`config.mk`:
```
export PLATFORM = asap7
export DESIGN_NAME = alu_sequencer
export DESIGN_NICKNAME = d
export VERILOG_FILES = /design/src/rtl/alu_pkg.sv /design/src/rtl/alu_sequencer_alu.sv /design/src/rtl/alu_sequencer.sv
export SDC_FILE = /design/constraint.sdc
export NUM_CORES = 1
export LEC_CHECK = 0
export ABC_AREA = 1
export BUFFER_PORTS_ARGS = -buffer_cell BUFx4_ASAP7_75t_R
export CAP_MARGIN = 30
export CELL_PAD_IN_SITES_DETAIL_PLACEMENT = 0
export CELL_PAD_IN_SITES_GLOBAL_PLACEMENT = 1
export CORE_MARGIN = 1.5
export CORE_UTILIZATION = 45
export CORNER = WC
export CTS_CLUSTER_SIZE = 10
export DETAILED_ROUTE_END_ITERATION = 7
export PLACE_DENSITY = 0.8
export SLEW_MARGIN = 20
export SYNTH_ARGS = -nofsm -noshare
export SYNTH_HDL_FRONTEND = slang
export SYNTH_SLANG_ARGS = --single-unit
```
`constraint.sdc`:
```
# times in ps, capacitances in fF
create_clock -name clk -period 4900 [get_ports clk]
set_clock_uncertainty 15 [all_clocks]
set_input_delay 735 -clock clk [delete_from_list [all_inputs] [get_ports clk]]
set_output_delay 735 -clock clk [all_outputs]
set_load 5 [all_outputs]
```
`src/rtl/alu_pkg.sv`:
```
// Shared opcode encodings and sequencer state type for the ALU slice.
// Used by both the sequencer FSM and the primitive ALU.
package alu_pkg;

    localparam logic [2:0] OP_ADD = 3'd0;
    localparam logic [2:0] OP_SUB = 3'd1;
    localparam logic [2:0] OP_MUL = 3'd2;
    localparam logic [2:0] OP_DIV = 3'd3;
    localparam logic [2:0] OP_AND = 3'd4;
    localparam logic [2:0] OP_OR  = 3'd5;
    localparam logic [2:0] OP_XOR = 3'd6;
    localparam logic [2:0] OP_NOT = 3'd7;

    typedef enum logic [1:0] {
        IDLE = 2'd0,
        EXEC = 2'd1,
        DONE = 2'd2
    } state_t;

endpackage

```
`src/rtl/alu_sequencer_alu.sv`:
```
// Unsigned 8-bit ALU; result/flag registers update one cycle after load.
// No flow control: the registers hold their value whenever load is low.
module PrimitiveALU
    import alu_pkg::*;
(
    input  logic       clk,
    input  logic       rst,
    input  logic       load,
    input  logic [2:0] op,
    input  logic [7:0] a,
    input  logic [7:0] b,
    output logic [7:0] result,
    output logic       flag
);

    logic [7:0] y;
    logic       f;

    always_comb begin
        y = 8'd0;
        f = 1'b0;
        case (op)
            OP_ADD:  {f, y} = {1'b0, a} + {1'b0, b};
            OP_SUB: begin
                y = a - b;
                f = (b > a);
            end
            OP_MUL:  {f, y} = {1'b0, a} * {1'b0, b};
            // Zero divisor is never loaded; the guard only keeps y defined.
            OP_DIV:  y = (b == 8'd0) ? 8'd0 : a / b;
            OP_AND:  y = a & b;
            OP_OR:   y = a | b;
            OP_XOR:  y = a ^ b;
            OP_NOT:  y = ~a;
            default: y = 8'd0;
        endcase
    end

    always_ff @(posedge clk or posedge rst) begin
        if (rst) begin
            result <= 8'd0;
            flag   <= 1'b0;
        end else if (load) begin
            result <= y;
            flag   <= f;
        end
    end

endmodule

```
`src/rtl/alu_sequencer.sv`:
```
// Command sequencer around PrimitiveALU: IDLE accepts, EXEC computes, DONE holds result.
// Result valid two cycles after accept; DONE holds until res_ready, no bypass into IDLE.
module alu_sequencer
    import alu_pkg::*;
#(
    parameter logic [7:0] ERR_VALUE = 8'hFF,
    parameter logic [7:0] ACC_INIT  = 8'h00
) (
    input  logic       clk,
    input  logic       rst,
    input  logic       cmd_valid,
    output logic       cmd_ready,
    input  logic [2:0] cmd_op,
    input  logic [7:0] cmd_a,
    input  logic [7:0] cmd_b,
    input  logic       cmd_chain,
    output logic       res_valid,
    input  logic       res_ready,
    output logic [7:0] res_data,
    output logic       res_flag,
    output logic       res_err,
    output logic [7:0] acc,
    output logic [7:0] op_count
);

    state_t     state, state_nxt;
    logic [2:0] op_q;
    logic [7:0] a_q, b_q;
    logic       acc_vld;
    logic       alu_load;
    logic       div_zero;
    logic [7:0] alu_result;
    logic       alu_flag;

    assign div_zero = (op_q == OP_DIV) && (b_q == 8'd0);

    always_ff @(posedge clk or posedge rst) begin
        if (rst) state <= IDLE;
        else     state <= state_nxt;
    end

    always_comb begin
        state_nxt = state;
        cmd_ready = 1'b0;
        res_valid = 1'b0;
        alu_load  = 1'b0;
        case (state)
            IDLE: begin
                cmd_ready = 1'b1;
                if (cmd_valid) state_nxt = EXEC;
            end
            EXEC: begin
                alu_load  = !div_zero;
                state_nxt = DONE;
            end
            DONE: begin
                res_valid = 1'b1;
                if (res_ready) state_nxt = IDLE;
            end
            default: state_nxt = IDLE;
        endcase
    end

    // The ALU result register doubles as the accumulator: an error result
    // skips the load, so acc naturally keeps its previous value.
    always_ff @(posedge clk or posedge rst) begin
        if (rst) begin
            op_q     <= OP_ADD;
            a_q      <= 8'd0;
            b_q      <= 8'd0;
            res_err  <= 1'b0;
            acc_vld  <= 1'b0;
            op_count <= 8'd0;
        end else begin
            if (cmd_valid && cmd_ready) begin
                op_q <= cmd_op;
                a_q  <= cmd_chain ? acc : cmd_a;
                b_q  <= cmd_b;
            end
            if (state == EXEC) begin
                res_err  <= div_zero;
                op_count <= op_count + 8'd1;
                if (!div_zero) acc_vld <= 1'b1;
            end
        end
    end

    assign acc      = acc_vld ? alu_result : ACC_INIT;
    assign res_data = res_err ? ERR_VALUE : alu_result;
    assign res_flag = res_err ? 1'b0 : alu_flag;

    PrimitiveALU u_alu (
        .clk    (clk),
        .rst    (rst),
        .load   (alu_load),
        .op     (op_q),
        .a      (a_q),
        .b      (b_q),
        .result (alu_result),
        .flag   (alu_flag)
    );

endmodule

```
---- Word-level counts from Yosys, hierarchy flattened ----
Index checks and enable logic that the tools add are counted.
word-level totals
  bits of input ports ..................... 24
  logic and storage cells ................. 52
  flip-flop bits (word level) ............. 40
operators by class
  equal/unequal tests ..................... 11
  $mul .................................... 1
  div/mod/pow operators ................... 1
  add/subtract/negate cells ............... 3
  reductions and logical operators ........ 8
  order comparisons ....................... 1
  mux-type cells .......................... 13
  bitwise operators ....................... 5
operators with widths
  cell                 count
  $pmux 8 s8           1
  $mux 8               4
  $eq 3x3->1 const B   4
  $add 8x8->9          1
  $mul 8x8->9          1
  $add 8x1->8 const B  1
  $and 8x8->8          1
  $div 8x8->8          1
  $gt 8x8->1           1
  $logic_not 8->1      1
  $not 8->8            1
  $or 8x8->8           1
  $sub 8x8->8          1
  $xor 8x8->8          1
  $eq 3x2->1 const B   2
  $pmux 2 s3           1
  $mux 1               4
  $mux 2               2
  $ne 2x2->1 const B   2
  $reduce_and 2->1     2
  $eq 3x1->1 const B   1
  $logic_not 3->1      1
  $pmux 1 s3           1
  $eq 2x1->1 const B   1
  other kinds (5)      6

---- Logic depth before layout (Yosys ltp) ----
Gate-level depths: netlist (run 1).
  depth in word-level cells ............... 4
  gate-level depth with buffers ........... 54

---- Cells and area by module ----
A second synthesis (run 1) with hierarchy kept.
second synthesis, totals
  cell total of the unflattened synthesis .. 920
  area, all modules ....................... 102.002 um^2
by module, submodules not included
  module         cells an instance  times used  area an instance (um^2)  sequential area each (um^2)
  PrimitiveALU   728                1           75.685                   3.412
  alu_sequencer  192                1           26.317                   11.751

---- Worst setup path after synthesis (run 1) ----
OpenSTA, ideal clock, no wires.
  kind .................................... register -> register
  start point ............................. reg b_q[2]
  end point ............................... reg u_alu.result[0]
  arrival ................................. 1923.7 ps
  slack ................................... 2924.7 ps
  stages on the path, launching flop included .. 54
  data required time ...................... 4848.3 ps
  setup time .............................. 36.7 ps
  clock period less this slack ............ 1975.3 ps
  path buffers ............................ 3
  cell sequence ........................... DFFASRHQNx1 -> BUFx2 -> NAND2x1 -> NOR2x2 -> NAND2x2 -> AOI21x1 -> NAND2x1 -> AOI21x1 -> AOI21x1 -> INVx1 -> FAx1 -> OA21x2 -> INVx2 -> AOI21x1 -> NOR2x1 -> NOR2x1 -> FAx1 -> FAx1 -> [... 18 more ...] -> XOR2x2 -> INVx1 -> FAx1 -> NOR2x1 -> INVx1 -> AOI21x1 -> OAI21x1 -> NAND2x1 -> OAI21x1 -> BUFx6f -> NOR2x2 -> OAI21x1 -> INVx1 -> OAI21x1 -> AOI21x1 -> OAI21x1 -> AOI21x1 -> OAI21x1
between the ends
  cells in the longest elaborated chain, start to end .. 4
  elaborated cells between the ends (all ways) .. 7
RTL lines
  element                                                              RTL line                 text
  from (decl)                                                          alu_sequencer.sv:28      logic [7:0] a_q, b_q;
  from (signal assigned)                                               alu_sequencer.sv:78      b_q <= cmd_b;
  parallel branches: the longest is 4 deep, another holds $div 8x8->8  n/a
  to (signal assigned)                                                 alu_sequencer_alu.sv:44  result <= y;
  to (decl)                                                            alu_sequencer_alu.sv:12  output logic [7:0] result,
Several ways; the timed one is not identified.
A chain may end at the register's enable or synchronous reset.

---- Worst setup path in the final report (run 1) ----
  start point ............................. reg b_q[6]
  end point ............................... reg u_alu.result[0]
The elaborated chain is that of the path after synthesis.

==> flow_summary.toml, run 1 <==
[finish]
antenna_cells = 0
area_growth_pct = 9.13
fin_area_um2 = 102
final_common_cell = "NOR2x1"
nets = 942
mostFrequentLayoutCells = "115 x NOR2x1, 110 x INVx1, 100 x NAND2x1"
drive_gt1_share_pct = 24.0

[route]
drc_errors = 0
drt-initial-drc-count = 114
vias = 6980
wl_per_cell_um = 2.17
viasPerCell = 7.06
ant_nets = 0
drt-pass1-iter-count = 4
totalWireLength_mm = 2.15

[clock_network]
cts_buffers = 5
cts-root-buf = "BUFx4"
cts_setup_buffers = 0
cts_hold_buf = 0
ctsResizeCount = 0
cts_tree = "built"
clock_sinks = 40
clock_latency_ps = 84
clk_pin_slew_ps = 41
ctsHtreeMaxLevel = 2
clk_path_buf_depth = 2

[global_route]
grt_pass1_wl_mm = 3.37
grt_max_degree = 32
grt_pass1_vias = 6424
overflow = 0
grt.total_usage_pct = 8.63

[timing]
max_freq_mhz = 446
tightest_slew_ps = 226
finalCritPeriodShare_pct = 45.8
slew_headroom_pct = 29.4
setup_viol = 0
hold_viol_final = 0
fin_tns_setup_ps = 0
slew_violations = 0
rsz0062_at_grt = "no"
fin_crit_ps = 2244

[setup_path]
regToRegEndpoint = "u_alu.result[0]"
r2r_cells = 53
path_buf_inv = 10
critPathCaptureType = "flop"
criticalPathCategory = "flop to flop"
cp.required_ps = 4942
crit_slowest_cell = "DFFASRHQNx1"
arrival_ps = 2287
cp_top_family = "compound AO/OA/AOI/OAI gates"
startpoint_type = "flop"
r2r_start = "b_q[6]"
worstPathMaxFanout = 12
r2r_setup_slack_ps = 2656
cpMostUsedCell = "AOI21x1"
cp_slowest_stage_delay_ps = 91

[floorplan]
die_h_um = 17.4
fp.dieArea_um2 = 303
start_util_pct = 46.4
num_io_pins = 52
core_area_um2 = 202
die_w_um = 17.4
rows = 52

[worst_hold_path]
whs_path_depth = 1
min_from = "u_alu.flag"
holdPathEnd = "u_alu.flag"
hold_path_class = "flop to flop"

[place]
io_buffers = 51
placed_cell_area_um2 = 101
gp_congestion = 0.585
hpwl_mm = 1.75

[outcome]
status = "completed"

[logic_synthesis]
syn_area_um2 = 93.5
synth-async-reset-ratio_pct = 100
syn_inst = 810
seq_area_frac_synth_pct = 16.2
syn_area_per_cell_um2 = 0.115
ys.flop_type = "DFFASRHQNx1"
synth_cell_types = 42
yosysWarningCount = 1
ys_ff_latch = 40

[job]
drv_cap = 0
==> final cells by class <==
class / count / area (µm²)
clock buffer: 5 / 0.510
clock inverter: 3 / 0.277
fill: 1169 / 99.6
inverter: 121 / 5.55
multi-input combinational: 612 / 69.6
sequential: 40 / 15.2
tap: 104 / 3.03
tie: 40 / 1.75
timing repair buffer: 64 / 6.17
==> per-stage QoR <==
step / util (%) / worst slack (ps) / cells / hold slack, ps
2_1_floorplan: - / 2925 / 849 / 68.6
4_1_cts: 50.6 / 2657 / 989 / 77.3
3_5_place_dp: 50.2 / 2665 / 981 / 77.6
5_1_grt: 50.6 / 2540 / 989 / 79.4
3_3_place_gp: 50.2 / 2696 / 981 / 76.1
6_report: 50.6 / 2656 / 989 / 77.5
==> cell usage after synthesis (all sizes together), types with 4 or more instances <==
cell type  instances  area, µm²
NOR3               4      0.642
XOR2              47       7.55
AND5               6      0.700
NOR2             125       11.5
OAI21             53       6.18
OR3                9      0.787
NAND2            108       9.91
DFFASRHQN         40       15.2
AOI21             62       7.23
INV              121       5.54
AND2              23       2.01
AOI22             13       1.90
OR4                4      0.408
FA                34       6.94
OA21              22       2.25
AO21              46       4.02
XNOR2              9       1.44
NAND3             10       1.74
BUF               36       3.16
AND3              18       1.59
==> worst register-to-register path, delay by kind of cell, from the launching register on <==
| kind | cells | stage delay (ps) |
|---|---|---|
| AOI/OAI and AO/OA | 22 | 840 |
| buffers and inverters | 10 | 415 |
| xor gates and xnor gates | 1 | 59 |
| and+or+nand+nor | 15 | 510 |
| adders and majority gates | 5 | 288 |
| DFF | 1 | 91 |
==> cells by family after synthesis <==
logic type	share of synthesized area, %
AOI/OAI and AO/OA	25.9
xor gates and xnor gates	9.62
adders and majority gates	7.42
buffers and inverters	9.31
DFF	16.2
other	0.0468
and+or+nand+nor	31.5
==> layer usage <==
metal,routed length [µm],vias up,global-route usage (%)
M6,0,0,0
M7,0,-,0
M1,-,2625,-
M3,1060,450,17.3
M2,834,3843,21.0
M4,203,60,1.87
M5,54,2,1.45
==> worst max path at each step <==
stage / endpoint / cells after the start / start
2_1_floorplan: u_alu.result[0] / 53 / b_q[2]
3_3_place_gp: u_alu.result[0] / 53 / b_q[6]
3_5_place_dp: u_alu.result[0] / 53 / b_q[6]
4_1_cts: u_alu.result[0] / 53 / b_q[6]
5_1_grt: u_alu.result[0] / 53 / b_q[6]
6_report: u_alu.result[0] / 53 / b_q[6]
==> state kept, by name (all words and copies together), names as in the netlist <==
| register | flops |
|---|---|
| u_alu.flag | 1 |
| u_alu.result | 8 |
| state | 2 |
| op_q | 3 |
| op_count | 8 |
| b_q | 8 |
| a_q | 8 |
| acc_vld | 1 |
| res_err | 1 |
Power of run 1 is left out: the tool's default activity adds up to more than one toggle a clock period on the data nets, which glitch-free logic cannot reach.
==> run 2, diff against run 1 <==
--- a/config.mk
+++ b/config.mk
@@ -5,7 +5,7 @@
 export SDC_FILE = /design/constraint.sdc
 export NUM_CORES = 1
 export LEC_CHECK = 0
-export ABC_AREA = 1
+export ABC_AREA = 0
 export BUFFER_PORTS_ARGS = -buffer_cell BUFx4_ASAP7_75t_R
 export CAP_MARGIN = 30
 export CELL_PAD_IN_SITES_DETAIL_PLACEMENT = 0
==> constraint.sdc (replaced) <==
# times in ps, capacitances in fF
create_clock -name clk -period 2220 [get_ports clk]
set_clock_uncertainty 15 [all_clocks]
set_input_delay 333 -clock clk [delete_from_list [all_inputs] [get_ports clk]]
set_output_delay 333 -clock clk [all_outputs]
set_load 5 [all_outputs]
==> flow_summary.toml, run 2 <==
[outcome]
status = "completed"

[logic_synthesis]
synth_top_area_cell = "DFFASRHQNx1"
seq_area_frac_synth_pct = 15.9
synth-async-reset-ratio_pct = 100
yosysWarningCount = 1
synth_cell_types = 44
syn_area_um2 = 95.3
synth_most_common_cell = "INVx1"
ys_ff_latch = 40
ys.flop_type = "DFFASRHQNx1"
syn_inst = 788
syn_area_per_cell_um2 = 0.121
ys_top_cells_by_area = "DFFASRHQNx1 16%, FAx1 7.3%, XNOR2x2 7.1%"
ys_top_cells_by_count = "80 x INVx1, 57 x NOR2x1, 53 x BUFx2"
synth_top_area_share_pct = 15.9

[setup_path]
arrival_ps = 2178
startpoint_type = "flop"
cp.required_ps = 2262
worstPathMaxFanout = 10
cp_top_family = "compound AO/OA/AOI/OAI gates"
r2r_start = "b_q[2]"
crit_slowest_cell = "DFFASRHQNx1"
r2r_cells = 41
criticalPathCategory = "flop to flop"
regToRegEndpoint = "u_alu.result[0]"
path_buf_inv = 5
cp_slowest_stage_delay_ps = 125
r2r_setup_slack_ps = 85
critPathCaptureType = "flop"

[route]
wl_m2_um = 864
viasPerCell = 7.91
totalWireLength_mm = 2.33
wl_m4_um = 272
wl_per_cell_um = 2.43
route.m3.wl_mm = 1.15
vias = 7582
drt-pass1-iter-count = 4
drt-initial-drc-count = 197
drc_errors = 0
ant_nets = 0

[finish]
antenna_cells = 0
drive_gt1_share_pct = 41.1
fin_area_um2 = 103
nets = 910
area_growth_pct = 8.31
final_common_cell = "INVx1"
fillCellCount = 1123
mostFrequentLayoutCells = "79 x INVx1, 57 x NOR2x1, 56 x BUFx4"

[clock_network]
cts_tree = "built"
clk_pin_slew_ps = 38
clock_latency_ps = 83
cts-root-buf = "BUFx4"
clk_path_buf_depth = 2
ctsResizeCount = 0
ctsHtreeMaxLevel = 2
cts_buffers = 5
cts_hold_buf = 0
cts_setup_buffers = 0
clock_sinks = 40

[worst_hold_path]
hold_path_class = "flop to flop"
whs_path_depth = 2
holdPathEnd = "u_alu.flag"
min_from = "u_alu.flag"

[timing]
finalCritPeriodShare_pct = 96.2
rsz0062_at_grt = "no"
setup_viol = 0
max_freq_mhz = 468
fin_crit_ps = 2135
slew_headroom_pct = 31.5
fin_tns_setup_ps = 0
tightest_slew_ps = 219
slew_violations = 0
hold_viol_final = 0

[floorplan]
rows = 53
fp.dieArea_um2 = 308
start_util_pct = 45.8
die_w_um = 17.6
core_area_um2 = 208
die_h_um = 17.6
num_io_pins = 52

[place]
io_buffers = 51
hpwl_mm = 1.77
placed_cell_area_um2 = 102
gp_congestion = 0.603

[global_route]
grt_pass1_vias = 6691
overflow = 0
grt.total_usage_pct = 9.07
grt_pass1_wl_mm = 3.57
grt_max_degree = 31

[job]
drv_cap = 0
-- run 2: cell count changes after synthesis, moves of 25 or more --
| cell | delta |
|---|---|
| OA21x2 | +25 |
| OAI21x1 | -28 |
| XOR2x2 | -33 |
| AOI21x1 | -50 |
| OA211x2 | +35 |
| NAND2x1 | -59 |
| INVx1 | -31 |
| BUFx2 | +29 |
| XNOR2x2 | +33 |
| OR2x2 | +36 |
| NOR2x1 | -58 |
-- run 2: final cells by class --
class / instances / area (µm²) / share of cell area, %
Timing Repair Buffer: 81 / 7.39 / 7.16
Tap cell: 106 / 3.09 / 2.99
Clock inverter: 2 / 0.175 / 0.170
Tie cell: 40 / 1.75 / 1.70
Clock buffer: 6 / 0.685 / 0.664
Multi-Input combinational cell: 604 / 71.4 / 69.2
Sequential cell: 40 / 15.2 / 14.7
Inverter: 80 / 3.51 / 3.40
-- run 2: metal layers --
layer,part of all wire (%),track usage [%],vias up
M1,-,-,2750
M2,37,21.9,4223
M3,49,18.4,545
M4,12,2.34,64
M5,2.0,1.35,0
M6,0,0,0
M7,0,0,-
-- run 2: worst min-delay path, stage by stage (launching register included) --
cell	delay, ps
DFFASRHQNx1	83
INVx1	16
AO21x1	31
-- run 2: how the worst max path moves through the flow --
stage / to / depth (start not counted) / start
after global routing: u_alu.result[0] / 41 / b_q[2]
final: u_alu.result[0] / 41 / b_q[2]
after CTS: u_alu.result[0] / 41 / b_q[2]
after global placement: u_alu.result[0] / 41 / b_q[2]
after floorplan: u_alu.result[0] / 46 / b_q[0]
after detailed placement: u_alu.result[0] / 41 / b_q[2]
-- run 2: per-stage QoR --
step           setup slack [ps]  std cells  hold slack (ps)  util (%)
6_report                   84.8        959             87.6      49.7
5_1_grt                    20.0        959             91.5      49.7
4_1_cts                    96.4        959             88.2      49.7
3_5_place_dp                104        951             87.9      49.2
3_3_place_gp                129        951             88.9      49.2
2_1_floorplan              23.2        827             82.4         -
-- run 2: logic make-up after synthesis --
group,Yosys count,synth area share [%]
AO/OA/AOI/OAI,229,29.2
adder cells (fa/ha/maj),50,9.49
buffers and inverters,143,9.07
AND/OR/NAND/NOR,270,27.0
XOR/XNOR,55,9.26
other,1,0.0459
flip-flops,40,15.9
Power of run 2 is left out for the same reason.
==> run 3, diff against run 2 <==
--- a/config.mk
+++ b/config.mk
@@ -6,16 +6,15 @@
 export NUM_CORES = 1
 export LEC_CHECK = 0
 export ABC_AREA = 0
-export BUFFER_PORTS_ARGS = -buffer_cell BUFx4_ASAP7_75t_R
 export CAP_MARGIN = 30
 export CELL_PAD_IN_SITES_DETAIL_PLACEMENT = 0
 export CELL_PAD_IN_SITES_GLOBAL_PLACEMENT = 1
-export CORE_MARGIN = 1.5
 export CORE_UTILIZATION = 45
 export CORNER = WC
 export CTS_CLUSTER_SIZE = 10
 export DETAILED_ROUTE_END_ITERATION = 7
-export PLACE_DENSITY = 0.8
+export DONT_BUFFER_PORTS = 1
+export PLACE_DENSITY = 0.77
 export SLEW_MARGIN = 20
 export SYNTH_ARGS = -nofsm -noshare
 export SYNTH_HDL_FRONTEND = slang
==> flow_summary.toml, run 3 (synthesis gave the netlist of run 2 again) <==
[timing]
fin_crit_ps = 2138
finalCritPeriodShare_pct = 96.3
fin_tns_setup_ps = 0
setup_viol = 0
tightest_slew_ps = 244
rsz0062_at_grt = "no"
max_freq_mhz = 468
slew_violations = 0
hold_viol_final = 0
slew_headroom_pct = 23.9

[route]
drt-initial-drc-count = 217
vias = 7479
drt-pass1-iter-count = 4
totalWireLength_mm = 2.38
viasPerCell = 8.18
wl_per_cell_um = 2.61
drc_errors = 0
ant_nets = 0

[floorplan]
die_w_um = 16.6
num_io_pins = 52
rows = 53
start_util_pct = 45.8
die_h_um = 16.6
core_area_um2 = 208
fp.dieArea_um2 = 274

[finish]
drive_gt1_share_pct = 38.0
area_growth_pct = 3.53
nets = 865
final_common_cell = "INVx1"
antenna_cells = 0
fillCellCount = 1049
mostFrequentLayoutCells = "78 x INVx1, 57 x NOR2x1, 52 x AO21x1"

[global_route]
grt_pass1_vias = 6800
grt.total_usage_pct = 10.2
grt_pass1_wl_mm = 3.66
grt_max_degree = 26
overflow = 0

[setup_path]
path_buf_inv = 7
arrival_ps = 2181
startpoint_type = "flop"
cp_slowest_stage_delay_ps = 103
critPathCaptureType = "flop"
worstPathMaxFanout = 22
cp_top_family = "compound AO/OA/AOI/OAI gates"
cpMostUsedCell = "INVx1"
crit_slowest_cell = "OA211x2"
cp.required_ps = 2263
cp.depth = 39
criticalPathCategory = "flop to flop"
r2r_cells = 39

[clock_network]
cts_hold_buf = 0
clk_pin_slew_ps = 43
ctsHtreeMaxLevel = 2
clk_path_buf_depth = 2
clock_latency_ps = 85
cts-root-buf = "BUFx4"
cts_tree = "built"
cts_buffers = 5
clock_sinks = 40

[place]
gp_congestion = 0.632
io_buffers = 0
hpwl_mm = 1.84

[outcome]
status = "completed"

[job]
drv_cap = 0

[worst_hold_path]
whs_path_depth = 1
hold_path_class = "flop to flop"
run 3: repair_timing:
action	4_1_cts	5_1_grt
setup endpoints to repair	0	1
resized for setup	0	1
setup buffers	0	3
run 3: worst register-to-register path, delay by kind of cell (launching register included):
kind	cells	stage delay, ps
buf+inv	7	351
xor+xnor	2	91
simple gates	9	452
flops	1	94
fa+ha+maj	4	191
compound gates	17	918
run 3: worst paths after layout:
path,start,end,slack (ps)
min,u_alu.result[1],u_alu.result[1],90
max reg2reg,b_q[1],u_alu.result[0],82
min reg2reg,u_alu.result[1],u_alu.result[1],90
max in group asynchronous,rst,u_alu.flag,1809
max,b_q[1],u_alu.result[0],82
min in group asynchronous,rst,b_q[0],222
run 3: through the flow:
stage	worst slack, ps	std cells	utilization (%)	cell area (µm²)	hold WS (ps)
final	82.2	914	47.5	98.7	89.8
after global routing	1.32	914	47.5	98.7	92.5
after CTS	36.1	906	47.0	97.8	89.5
after detailed placement	39.6	898	46.7	97.0	88.5
after global placement	87.0	898	46.7	97.0	88.3
after floorplan	23.2	827	-	97.0	82.4
run 3: cell type report:
cell class / count / area (µm²) / area share (%)
Clock buffer: 5 / 0.510 / 0.517
Clock inverter: 3 / 0.277 / 0.281
Inverter: 80 / 3.53 / 3.58
Multi-Input combinational cell: 605 / 71.6 / 72.5
Sequential cell: 40 / 15.2 / 15.4
Tap cell: 106 / 3.09 / 3.13
Tie cell: 40 / 1.75 / 1.77
Timing Repair Buffer: 35 / 2.78 / 2.82
run 3: per-layer routing:
metal | track usage (%) | part of all wire (%) | vias up | routed length, µm
M4 | 2.35 | 11 | 47 | 273
M6 | 0 | 0 | 0 | 0
M1 | - | - | 2662 | -
M7 | 0 | 0 | - | 0
M5 | 1.79 | 2.1 | 0 | 49
M2 | 22.8 | 34 | 4231 | 813
M3 | 22.3 | 52 | 539 | 1250
Power of run 3 is left out for the same reason.
